## src/rtl/sevenseg_pkg.sv

```systemverilog
// Shared constants and types for the four-digit seven-segment scanner.
// Segment patterns are active-high, bit 0 = segment a .. bit 6 = segment g.
package sevenseg_pkg;

    localparam int NUM_DIGITS = 4;

    typedef enum logic {
        BLANK = 1'b0,
        SHOW  = 1'b1
    } state_e;

    localparam logic [6:0] SEG_OFF = 7'h7F;
    localparam logic [3:0] AN_OFF  = 4'hF;

    // Hex digit -> gfedcba pattern; entry [0] is the rightmost element.
    localparam logic [15:0][6:0] HEX_SEG_TABLE = {
        7'h71, 7'h79, 7'h5E, 7'h39, 7'h7C, 7'h77, 7'h6F, 7'h7F,
        7'h07, 7'h7D, 7'h6D, 7'h66, 7'h4F, 7'h5B, 7'h06, 7'h3F
    };

endpackage

```

## src/rtl/sevenseg_scan_decode.sv

```systemverilog
// Combinational hex-to-seven-segment decoder, active-high gfedcba output.
module hex7seg_decode
    import sevenseg_pkg::*;
(
    input  logic [3:0] hex,
    output logic [6:0] seg
);

    // Table lookup of the segment pattern for one hex digit.
    always_comb begin
        seg = HEX_SEG_TABLE[hex];
    end

endmodule

```

## src/rtl/sevenseg_scan.sv

```systemverilog
// Time-multiplexed driver for a 4-digit common-anode seven-segment display.
// Each digit slot lasts REFRESH_DIV cycles: BLANK_CYCLES with all anodes off,
// then the digit is shown. The four input digits are latched once per frame
// (at the start of digit 0's slot) so a mid-scan update never tears a frame.
// Optional macro SEVENSEG_LZB_EN enables leading-zero blanking of digits 3..1.
// All outputs are registered and reflect the state held before each edge.
module sevenseg_scan
    import sevenseg_pkg::*;
#(
    parameter int REFRESH_DIV  = 100000,
    parameter int BLANK_CYCLES = 2
) (
    input  logic       clk,
    input  logic       reset,
    input  logic [3:0] digit3,
    input  logic [3:0] digit2,
    input  logic [3:0] digit1,
    input  logic [3:0] digit0,
    output logic [3:0] an,
    output logic [6:0] seg,
    output logic       dp
);

    localparam int CNT_W = (REFRESH_DIV > 2) ? $clog2(REFRESH_DIV) : 1;
    localparam logic [CNT_W-1:0] CNT_LAST   = CNT_W'(REFRESH_DIV - 1);
    localparam logic [CNT_W-1:0] BLANK_LAST = CNT_W'(BLANK_CYCLES - 1);

    state_e                           state_q, state_d;
    logic [CNT_W-1:0]                 cnt_q, cnt_d;
    logic [1:0]                       idx_q, idx_d;
    logic [NUM_DIGITS-1:0][3:0]       frame_q, frame_d;
    logic [3:0]                       an_q, an_d;
    logic [6:0]                       seg_q, seg_d;
    logic                             dp_q, dp_d;

    logic                             frame_start;
    logic [NUM_DIGITS-1:0]            lead_blank;
    logic [3:0]                       hex_sel;
    logic [6:0]                       dec_seg;

    // State, counter, frame and output registers with synchronous reset.
    always_ff @(posedge clk) begin
        if (reset) begin
            state_q <= BLANK;
            cnt_q   <= '0;
            idx_q   <= '0;
            frame_q <= '0;
            an_q    <= AN_OFF;
            seg_q   <= SEG_OFF;
            dp_q    <= 1'b1;
        end else begin
            state_q <= state_d;
            cnt_q   <= cnt_d;
            idx_q   <= idx_d;
            frame_q <= frame_d;
            an_q    <= an_d;
            seg_q   <= seg_d;
            dp_q    <= dp_d;
        end
    end

    // Next state: slot counter wraps every slot; BLANK gap then SHOW, advancing digit at slot end.
    always_comb begin
        state_d = state_q;
        idx_d   = idx_q;
        cnt_d   = (cnt_q == CNT_LAST) ? '0 : cnt_q + CNT_W'(1);
        case (state_q)
            BLANK: begin
                if (cnt_q == BLANK_LAST) begin
                    state_d = SHOW;
                end
            end
            SHOW: begin
                if (cnt_q == CNT_LAST) begin
                    state_d = BLANK;
                    idx_d   = idx_q + 2'd1;
                end
            end
            default: begin
                state_d = BLANK;
            end
        endcase
    end

    // Frame latch: capture all four digits only at the very start of digit 0's slot.
    always_comb begin
        frame_start = (state_q == BLANK) && (idx_q == 2'd0) && (cnt_q == '0);
        frame_d     = frame_q;
        if (frame_start) begin
            frame_d = {digit3, digit2, digit1, digit0};
        end
    end

    // Leading-zero flags derived from the latched frame; digit 0 is never blanked.
    always_comb begin
        lead_blank = '0;
`ifdef SEVENSEG_LZB_EN
        lead_blank[3] = (frame_q[3] == 4'd0);
        lead_blank[2] = lead_blank[3] && (frame_q[2] == 4'd0);
        lead_blank[1] = lead_blank[2] && (frame_q[1] == 4'd0);
`endif
    end

    // Select the digit for the current slot and decode it.
    always_comb begin
        hex_sel = frame_q[idx_q];
    end

    hex7seg_decode u_decode (
        .hex (hex_sel),
        .seg (dec_seg)
    );

    // Output decode: one active-low anode and inverted pattern in SHOW, everything off otherwise.
    always_comb begin
        an_d  = AN_OFF;
        seg_d = SEG_OFF;
        dp_d  = 1'b1;
        if ((state_q == SHOW) && !lead_blank[idx_q]) begin
            an_d  = ~(4'b0001 << idx_q);
            seg_d = ~dec_seg;
        end
    end

    assign an  = an_q;
    assign seg = seg_q;
    assign dp  = dp_q;

endmodule
```

## config.mk

```make
export PLATFORM = ihp-sg13g2
export DESIGN_NAME = sevenseg_scan
export DESIGN_NICKNAME = d
export VERILOG_FILES = /design/src/rtl/sevenseg_pkg.sv /design/src/rtl/sevenseg_scan_decode.sv /design/src/rtl/sevenseg_scan.sv
export SDC_FILE = /design/constraint.sdc
export NUM_CORES = 1
export LEC_CHECK = 0
export BUFFER_PORTS_ARGS = -buffer_cell sg13g2_buf_2
export CAP_MARGIN = 20
export CORE_UTILIZATION = 40
export CTS_CLUSTER_SIZE = 5
export DETAILED_ROUTE_END_ITERATION = 7
export SETUP_SLACK_MARGIN = 0.2
export SLEW_MARGIN = 20
export SYNTH_ARGS = -nofsm -noshare
export SYNTH_HDL_FRONTEND = slang
export SYNTH_SLANG_ARGS = --single-unit
```

## constraint.sdc

```tcl
create_clock -name clk -period 2.1 [get_ports clk]
set_input_delay 0.105 -clock clk [delete_from_list [all_inputs] [get_ports clk]]
set_output_delay 0.105 -clock clk [all_outputs]
set_load 0.01 [all_outputs]
```

## ihp-sg13g2_excerpts/config.mk

```make
# Excerpt of ihp-sg13g2/config.mk
# The design's config.mk overrides what is set with ?=.
export DONT_USE_CELLS += \
sg13g2_lgcp_1 \
sg13g2_sighold \
sg13g2_slgcp_1 \
sg13g2_dfrbp_2
export MIN_ROUTING_LAYER    ?= Metal2
export MAX_ROUTING_LAYER    ?= Metal5
```

## ihp-sg13g2_excerpts/tech.lef

```lef
# Excerpt of ihp-sg13g2/lef/sg13g2_tech.lef
LAYER Metal1
  TYPE ROUTING ;
  DIRECTION HORIZONTAL ;
  PITCH 0.42 ;
  WIDTH 0.16 ;
END Metal1
LAYER Metal2
  TYPE ROUTING ;
  DIRECTION VERTICAL ;
  PITCH 0.48 ;
  WIDTH 0.20 ;
END Metal2
LAYER Metal3
  TYPE ROUTING ;
  DIRECTION HORIZONTAL ;
  PITCH 0.42 ;
  WIDTH 0.20 ;
END Metal3
LAYER Metal4
  TYPE ROUTING ;
  DIRECTION VERTICAL ;
  PITCH 0.48 ;
  WIDTH 0.20 ;
END Metal4
LAYER Metal5
  TYPE ROUTING ;
  DIRECTION HORIZONTAL ;
  PITCH 0.42 ;
  WIDTH 0.20 ;
END Metal5
# Excerpt of ihp-sg13g2/lef/sg13g2_stdcell.lef
SITE CoreSite
  CLASS CORE ;
  SIZE 0.48 BY 3.78 ;
END CoreSite
```

## ihp-sg13g2_excerpts/setRC.tcl

```tcl
# Excerpt of ihp-sg13g2/setRC.tcl
# kohm/um and pF/um, for estimates until the routed wires are extracted.
set_layer_rc -layer Metal2 -resistance 2.53519E-03 -capacitance 1.69121E-04
set_layer_rc -layer Metal3 -resistance 1.54329E-03 -capacitance 1.82832E-04
set_layer_rc -layer Metal4 -resistance 6.31424E-04 -capacitance 1.66454E-04
set_layer_rc -layer Metal5 -resistance 6.84051E-04 -capacitance 8.57431E-05
set_wire_rc -signal -resistance 2.07259E-03 -capacitance 1.73072E-04
set_wire_rc -clock -resistance 2.48603E-03 -capacitance 1.44812E-04
```

## ihp-sg13g2_excerpts/cells.lib

```liberty
/* An excerpt, not the whole library; the values are those that the flow read. Cells: for some kinds
   of gate, the type with the most total area after synthesis. Some cells of the worst setup path
   after synthesis are included. Delay tables are given for some arcs of that path, cut to the rows
   and columns near its slews and loads. Where several tables fit an arc's edges, the slowest sets
   its delay; tables that set no delay on this path are left out. Other cells, attributes and tables
   are omitted. */
/* ihp-sg13g2/lib/sg13g2_stdcell_typ_1p20V_25C.lib */
library (sg13g2_stdcell_typ_1p20V_25C) {
  delay_model : table_lookup;
  capacitive_load_unit (1,pf);
  leakage_power_unit : "1pW";
  time_unit : "1ns";
  voltage_unit : "1V";
  nom_temperature : 25;
  nom_voltage : 1.2;
  operating_conditions (sg13g2_stdcell_typ_1p20V_25C) {
    process : 1;
    temperature : 25;
    voltage : 1.2;
  }
  lu_table_template (TIMING_DELAY_7x7ds1) {
    variable_1 : input_net_transition;
    variable_2 : total_output_net_capacitance;
  }
  cell (sg13g2_a21oi_1) {
    area : 9.072;
    cell_leakage_power : 114.477;
    pin (Y) {
      direction : "output";
      function : "!((A1*A2)+B1)";
    }
    pin (A1) {
      direction : "input";
      capacitance : 0.00301392;
    }
    pin (A2) {
      direction : "input";
      capacitance : 0.00304949;
    }
    pin (B1) {
      direction : "input";
      capacitance : 0.00287829;
    }
  }
  cell (sg13g2_dfrbpq_1) {
    area : 48.9888;
    cell_leakage_power : 510.516;
    pin (Q) {
      direction : "output";
      function : "IQ";
      timing () {
        related_pin : "CLK";
        timing_sense : non_unate;
        timing_type : rising_edge;
        cell_rise (TIMING_DELAY_7x7ds1) {
          index_1 ("0.0186, 0.0966");
          index_2 ("0.001, 0.0234");
          values ( \
            "0.156312, 0.221556", \
            "0.193883, 0.259702" \
          );
        }
      }
    }
    pin (CLK) {
      direction : "input";
      capacitance : 0.00276968;
    }
    pin (D) {
      direction : "input";
      capacitance : 0.00141962;
    }
    pin (RESET_B) {
      direction : "input";
      capacitance : 0.00508666;
    }
    ff (IQ,IQN) {
      clear : "RESET_B'";
      clocked_on : "CLK";
      next_state : "D";
    }
  }
  cell (sg13g2_nand2_1) {
    area : 7.2576;
    cell_leakage_power : 81.2456;
    pin (Y) {
      direction : "output";
      function : "!(A*B)";
    }
    pin (A) {
      direction : "input";
      capacitance : 0.00288593;
    }
    pin (B) {
      direction : "input";
      capacitance : 0.00297812;
    }
  }
  cell (sg13g2_nand4_1) {
    area : 10.8864;
    pin (Y) {
      direction : "output";
      function : "!(A*B*C*D)";
      timing () {
        related_pin : "B";
        timing_sense : negative_unate;
        timing_type : combinational;
        cell_fall (TIMING_DELAY_7x7ds1) {
          index_1 ("0.0186, 0.0966, 0.174, 0.3294");
          index_2 ("0.001, 0.0234, 0.039");
          values ( \
            "0.0712232, 0.249198, 0.371532", \
            "0.0971045, 0.281225, 0.404159", \
            "0.115536, 0.311595, 0.435433", \
            "0.142168, 0.366828, 0.495835" \
          );
        }
      }
    }
    pin (A) {
      direction : "input";
      capacitance : 0.00287103;
    }
    pin (B) {
      direction : "input";
      capacitance : 0.00301034;
    }
    pin (C) {
      direction : "input";
      capacitance : 0.00302907;
    }
    pin (D) {
      direction : "input";
      capacitance : 0.00299934;
    }
  }
  cell (sg13g2_nor2_1) {
    area : 7.2576;
    cell_leakage_power : 82.9235;
    pin (Y) {
      direction : "output";
      function : "!(A+B)";
    }
    pin (A) {
      direction : "input";
      capacitance : 0.00304068;
    }
    pin (B) {
      direction : "input";
      capacitance : 0.00291906;
    }
  }
  cell (sg13g2_nor2_2) {
    area : 10.8864;
    pin (Y) {
      direction : "output";
      function : "!(A+B)";
      timing () {
        related_pin : "B";
        timing_sense : negative_unate;
        timing_type : combinational;
        cell_rise (TIMING_DELAY_7x7ds1) {
          index_1 ("0.0186, 0.0966");
          index_2 ("0.001, 0.0234, 0.039");
          values ( \
            "0.0310609, 0.0993172, 0.144975", \
            "0.0515849, 0.133242, 0.179925" \
          );
        }
      }
    }
    pin (A) {
      direction : "input";
      capacitance : 0.00580332;
    }
    pin (B) {
      direction : "input";
      capacitance : 0.00560432;
    }
  }
  cell (sg13g2_nor3_2) {
    area : 16.3296;
    pin (Y) {
      direction : "output";
      function : "!(A+B+C)";
      timing () {
        related_pin : "A";
        timing_sense : negative_unate;
        timing_type : combinational;
        cell_rise (TIMING_DELAY_7x7ds1) {
          index_1 ("0.174, 0.3294, 0.6408");
          index_2 ("0.001, 0.0468");
          values ( \
            "0.109775, 0.323608", \
            "0.128533, 0.362803", \
            "0.149125, 0.428172" \
          );
        }
      }
    }
    pin (A) {
      direction : "input";
      capacitance : 0.00575969;
    }
    pin (B) {
      direction : "input";
      capacitance : 0.0057518;
    }
    pin (C) {
      direction : "input";
      capacitance : 0.00557185;
    }
  }
  cell (sg13g2_xor2_1) {
    area : 14.5152;
    pin (X) {
      direction : "output";
      function : "(A^B)";
      timing () {
        related_pin : "B";
        timing_sense : positive_unate;
        timing_type : combinational;
        when : "!A";
        cell_fall (TIMING_DELAY_7x7ds1) {
          index_1 ("0.0186, 0.0966, 0.174");
          index_2 ("0.001, 0.0234");
          values ( \
            "0.0809645, 0.141876", \
            "0.112178, 0.174534", \
            "0.133433, 0.197358" \
          );
        }
      }
    }
    pin (A) {
      direction : "input";
      capacitance : 0.00574527;
    }
    pin (B) {
      direction : "input";
      capacitance : 0.00513561;
    }
  }
}
```

Word-level counts from Yosys, hierarchy flattened

Memories as Yosys holds them, arrays and structs flattened.
Cells that the tools add are included.

Register bits: 47
Bits in latches: 0
Memory bits (writable): 0
ROM bits: 112
Bits of input ports: 18
Output and inout port bits: 12
Logic and storage cells: 38
Memories: 1

Memory list:

| name             | words | width | read ports | clocked after memory_dff | wr ports | RTL line                   | text |
|---|---|---|---|---|---|---|---|
| (name not given) | 16    | 7     | 1          | 0                        | 0        | sevenseg_scan_decode.sv:11 | `seg = HEX_SEG_TABLE[hex];` |

Add/sub/neg operators: 2
Multiply operators: 0
Div/mod/pow operators: 0
$lt $le $gt $ge: 2
Equal/unequal tests: 2
Shift-type cells: 1
Multiplexer cells: 8
Bitwise logic cells: 4
Reductions and logical operators: 9

Operators with widths:

| kind                                                                          | count |
|---|---|
| 17-bit by 1-bit adder with 17-bit output (second input constant)              | 1 |
| 17-bit by 1-bit equality test with 1-bit output (second input constant)       | 1 |
| 17-bit equality test (second input constant)                                  | 1 |
| 17-bit logical NOT                                                            | 1 |
| 4-bit binary-select mux with 2-bit select                                     | 1 |
| 7-bit two-way mux                                                             | 1 |
| 7-bit NOT                                                                     | 1 |
| 4-bit by 5-bit less-than comparator with 1-bit output (second input constant) | 1 |
| 4-bit two-way mux                                                             | 1 |
| 4-bit NOT                                                                     | 1 |
| 2-bit OR reduction                                                            | 2 |
| 1-bit by 2-bit << shifter with 4-bit output (first input constant)            | 1 |
| 1-bit logical AND                                                             | 3 |
| 2-bit by 3-bit less-than comparator with 1-bit output (second input constant) | 1 |
| 1-bit two-way mux                                                             | 3 |
| 2-bit by 1-bit adder with 2-bit output (second input constant)                | 1 |
| 1-bit binary-select mux with 2-bit select                                     | 1 |
| 2-bit logical NOT                                                             | 1 |
| 1-bit NOT                                                                     | 2 |
| 1-bit one-hot mux with 2 select lines                                         | 1 |
| 2-bit AND reduction                                                           | 1 |
| 1-bit logical NOT                                                             | 1 |

Depth between registers and ports, before layout

Word-level depth: 6
Gate-level depth with buffers: 7
Depth with buffers taken out: 5

Hierarchy

A second synthesis with hierarchy kept.

Cells, all modules: 241
Area, all modules: 4470.6 um^2

Modules (own cells, without submodules):

| module         | instances | cells each | area an instance (um^2) | seq. area each (um^2) |
|---|---|---|---|---|
| sevenseg_scan  | 1         | 211        | 4120.5                  | 2302.5 |
| hex7seg_decode | 1         | 30         | 350.1                   | 0.0 |

Least setup slack after synthesis

OpenSTA, ideal clock, no wires.

Path type: reg2reg
Start point: register cnt_q[0]
End point: register cnt_q[14]
Library setup time: 0.120 ns
Data arrival time: 1.090 ns
Required time: 1.980 ns
Slack: 0.890 ns
Cell stages (with the launch flop): 6
Buffers on the path: 0
Period minus slack after synthesis: 1.210 ns
Cell sequence: dfrbpq_1 > nand4_1 > nor3_2 > nand4_1 > xor2_1 > nor2_2

Cells in the longest elaborated chain, start to end: 2
Elaborated cells between the ends (all ways): 3
Classes of those cells: 1 x add/sub; 1 x eq/ne; 1 x reduce/logical

Ends and longest elaborated chain:

| what                                                                                             | RTL line            | text |
|---|---|---|
| start, declared                                                                                  | sevenseg_scan.sv:29 | `logic [CNT_W-1:0] cnt_q, cnt_d;` |
| start signal, assigned                                                                           | sevenseg_scan.sv:53 | `cnt_q <= cnt_d;` |
| parallel branches: the longest is 2 deep, another holds 17-bit by 1-bit adder with 17-bit output | -                   |  |

Several ways; the timed one is not identified.
A chain may end at the register's enable or synchronous reset.

Worst setup path in the final report

Start point: register cnt_q[11]
End point: register frame_q[13] (netlist name)

Cells in the longest elaborated chain, start to end: 2

Ends and longest elaborated chain:

| what                 | RTL line            | text |
|---|---|---|
| 17-bit logical NOT   | sevenseg_scan.sv:87 | `frame_start = (state_q == BLANK) && (idx_q == 2'd0) && (cnt_q == '0);` |
| 1-bit logical AND    | sevenseg_scan.sv:87 |  |
| end signal, assigned | sevenseg_scan.sv:55 | `frame_q <= frame_d;` |
| end, declared        | sevenseg_scan.sv:31 | `logic [NUM_DIGITS-1:0][3:0] frame_q, frame_d;` |

Every way passes these cells.

Use of the excerpt's cells after synthesis

Instances and area:

| library cell                  | count | area (um^2) |
|---|---|---|
| dfrbpq_1                      | 47    | 2302.5 |
| nand2_1                       | 30    | 217.7 |
| nor2_1                        | 29    | 210.5 |
| a21oi_1                       | 23    | 208.7 |
| xor2_1                        | 11    | 159.7 |
| nand4_1                       | 4     | 43.5 |
| nor3_2                        | 1     | 16.3 |
| nor2_2                        | 1     | 10.9 |
| types not in the excerpt (23) | 83    | 1035.9 |
| total                         | 229   | 4205.7 |

Worst setup path after synthesis, arc by arc

OpenSTA, ideal clock, no wires.

Path type: reg2reg
Launch clock arrival: 0.0000 ns

Arcs:

| library cell | pins   | transitions | input transition (ns) | load capacitance (pF) | cell delay (ns) | arrival at the output (ns) |
|---|---|---|---|---|---|---|
| dfrbpq_1     | CLK->Q | rise->rise  | 0.0000                | 0.0230                | 0.2114          | 0.2114 |
| nand4_1      | B->Y   | rise->fall  | 0.1017                | 0.0279                | 0.3186          | 0.5300 |
| nor3_2       | A->Y   | fall->rise  | 0.3310                | 0.0205                | 0.2284          | 0.7584 |
| nand4_1      | C->Y   | rise->fall  | 0.1827                | 0.0050                | 0.1589          | 0.9174 |
| xor2_1       | B->X   | fall->fall  | 0.1056                | 0.0055                | 0.1271          | 1.0444 |
| nor2_2       | B->Y   | fall->rise  | 0.0666                | 0.0014                | 0.0451          | 1.0895 |

Data arrival time: 1.0895 ns
Required time: 1.9798 ns
Slack: 0.8903 ns

==> flow_summary.yaml <==
grt:
  grt_start_max_net_pins: 9
  overflow: 0
  antenna_found_initial: 0
  gr-usage-all-layers: 0.04616
  via_count_of_the_first_global_routing_pass: 1694
  grt_pass1_wl_mm: 9.993
critical_path:
  path_buf_inv: 2
  rr_worst_depth: 7
  r2r_setup_slack_ns: 0.62
  critPathMaxStageDelay_ns: 0.29
  worst_path_max_delay_cell: "sg13g2_nor4_2"
  critPathArrivalTime_ns: 1.60
  timing.critical_path.to_type: "flip-flop"
  regToRegEndpoint: "frame_q[13]$_SDFFE_PP0P_"
  timing.critical_path.from_type: "flip-flop"
  path_cells: "nor4_1, nand2_1, nor4_2, buf_2, buf_1, nand2b_1, a21oi_1"
  setup.worst_path.start: "cnt_q[11]$_SDFF_PP0_"
  worstReg2RegStart: "cnt_q[11]$_SDFF_PP0_"
  cp.required_ns: 2.22
  cp_delay_by_family_top: "simple AND/OR/NAND/NOR gates"
  critical_path_depth: 7
  crit_type: "flip-flop to flip-flop"
  critical_path.max_fanout: 8
  cp-endpoint: "frame_q[13]$_SDFFE_PP0P_"
sta:
  maximum_clock_skew_at_final_layout_ns: 0.007533
  final.setup.tns_ns: 0
  hold_slack_ns: 0.03610
  report.final.slew_viol_count: 0
  rsz0062_at_grt: "no"
  report.final.hold_viol_count: 0
  slew_at_the_pin_with_the_worst_max_slew_slack_ns: 0.2727
  drv_fanout: 0
  slew_headroom: 0.8912
  finalSetupViolCount: 0
  max_freq_ghz: 0.6734
  final_min_period_over_clock_period: 0.7071
  timing.final.crit_period_ns: 1.485
yosys:
  syn_inst: 229
  synth_warn: 1
  yosysSeqAreaShare: 0.5475
  synth.lib_cells_used.distinct: 31
  synth_seq_cells: 47
  synth_top_flop_cell: "sg13g2_dfrbpq_1"
  mappedNetlistArea_um2: 4206
  avgSynthCellArea_um2: 18.37
clock_network:
  max-clock-path-buffers: 2
  cts_inserted_buffers: 9
  quantity_of_hold_fixing_buffers_added_after_cts: 0
  cts-htree-levels: 3
  path_clk_slew_ns: 0.05
  clock_sinks: 47
  clock_tree.root_cell: "sg13g2_buf_4"
  cts_resized: 0
  postCtsSetupBuffers: 0
  clk_latency_ns: 0.23
  tritoncts: "built"
power_and_ir_drop:
  leakagePower_nw: 336.7
  vdd_ir_drop_max_uv: 4044
  clockPowerShare: 0.198
  power_per_cell_area_nw_per_um2: 357.6
  sequentialPowerShare: 0.717
  p_sw_frac: 0.1610
  p_int_mw: 1.466
  power_frac_comb: 0.086
  p_switching_uw: 281.3
floorplanning:
  tapcell.inserted: 0
  design.portCount: 30
  die-area_um2: 18920
  die_y_um: 137.5
  die_width_um: 137.5
  initial_utilization: 0.4186
  floorplan.core_area_um2: 10050
  row_count: 26
route:
  route.detailed.vias_per_inst: 5.278
  drt_pass1_iterations: 4
  detailroute.wirelength.metal4_um: 114
  route.vias.total: 1673
  detail-route-antenna-nets: 0
  drt_drc_violations_left: 0
  routed-wl-metal3_mm: 2.737
  detail_route.wirelength_mm: 6.154
  wire_per_inst_um: 19.41
  routedLengthmetal2_mm: 3.302
  drt_iter0_drc: 129
placement:
  hpwlAfterDp_mm: 4.772
  gp_congestion: 0.4687
  port_buffers: 28
hold_path:
  holdCritPathClass: "input port to flip-flop"
  min-delay-start: "digit1[3]"
cells_and_area:
  layout.cells.most_common_list: "sg13g2_tiehi (48), sg13g2_dfrbpq_1 (47), sg13g2_nand2_1 (30)"
  num-nets-final: 336
  layout-drive-gt1-share: 0.1420
  layout_commonest_cell: "sg13g2_tiehi"
  diodes: 0
  layout_overhead_on_the_synthesized_area_pct: 16.18
run_status:
  run_status: "finished, final reports clean"
job:
  max_cap_viol_count: 0
==> worst min-delay path by stage <==
stage	endpoint	slack [ns]	cells after the start
after floorplan	frame_q[15]$_SDFFE_PP0P_	0.16	1
after global placement	frame_q[4]$_SDFFE_PP0P_	0.28	3
after detailed placement	frame_q[11]$_SDFFE_PP0P_	0.28	3
after CTS	frame_q[7]$_SDFFE_PP0P_	0.03	3
after global routing	frame_q[7]$_SDFFE_PP0P_	0.02	3
final	frame_q[7]$_SDFFE_PP0P_	0.04	3
==> worst register-to-register path, delay by kind of cell, from the launching register on <==
family / cells / stage delay (ns)
flops: 1 / 0.22
compound gates: 1 / 0.06
buf+inv: 2 / 0.33
simple gates: 4 / 0.76
==> layer usage <==
metal,vias up,share of wire,global-route usage
Metal5,-,0,0
Metal4,0,0.019,0
Metal3,25,0.44,0.07342
Metal2,705,0.54,0.1165
Metal1,943,-,-
==> sequential cells by signal, summed over array words and instances (netlist names) <==
| signal | count |
|---|---|
| idx_q | 2 |
| cnt_q | 17 |
| an | 4 |
| seg | 7 |
| state_q | 1 |
| frame_q | 16 |
==> area by class of cell <==
cell class,instances,area (µm²)
sequential,47,2302
fill,605,5162
clock inverter,1,5.443
multi-input combinational,166,1722
inverter,5,27.22
clock buffer,9,130.6
tie,48,348.4
timing repair buffer,41,350.2
==> cells in the mapped netlist, types with 3 or more instances <==
master            n  share of area
sg13g2_a21oi_1   23          0.050
sg13g2_a22oi_1    3         0.0077
sg13g2_and2_1     3         0.0065
sg13g2_buf_1      4         0.0069
sg13g2_buf_8      4          0.022
sg13g2_dfrbpq_1  47           0.55
sg13g2_inv_1      5         0.0065
sg13g2_mux4_1     4          0.036
sg13g2_nand2_1   30          0.052
sg13g2_nand2b_1  18          0.039
sg13g2_nand3_1    9          0.019
sg13g2_nand4_1    4          0.010
sg13g2_nor2_1    29          0.050
sg13g2_nor2b_1    3         0.0065
sg13g2_nor4_2     3          0.016
sg13g2_o21ai_1    4         0.0086
sg13g2_xnor2_1    8          0.028
sg13g2_xor2_1    11          0.038
==> stage by stage <==
stage	total power [mW]	setup slack, ns	utilization	cell area [µm²]	instances
3_5_place_dp	1.418	0.6161	0.4727	4750	307
6_report	1.747	0.6150	0.4863	4886	317
4_1_cts	1.765	0.6040	0.4863	4886	317
3_3_place_gp	1.414	0.6621	0.4727	4750	307
2_1_floorplan	1.391	0.8903	-	4547	276
5_1_grt	1.821	0.4123	0.4863	4886	317
==> cell families after synthesis <==
group,Yosys count,share of synthesized area
compound gates,31,0.06943
xor+xnor,19,0.06558
buf+inv,15,0.04142
flops,47,0.5475
mux,4,0.03624
other cells,1,0.001726
simple gates,112,0.2381
==> power groups by stage <==
stage	logic [mW]	registers [mW]	clock network [mW]
final	0.150	1.25	0.345
after global routing	0.168	1.25	0.399
after CTS	0.150	1.25	0.362
after detailed placement	0.150	1.27	0
after global placement	0.147	1.27	0
after floorplan	0.126	1.26	0
No activity file was read; power rests on OpenSTA's default activity.
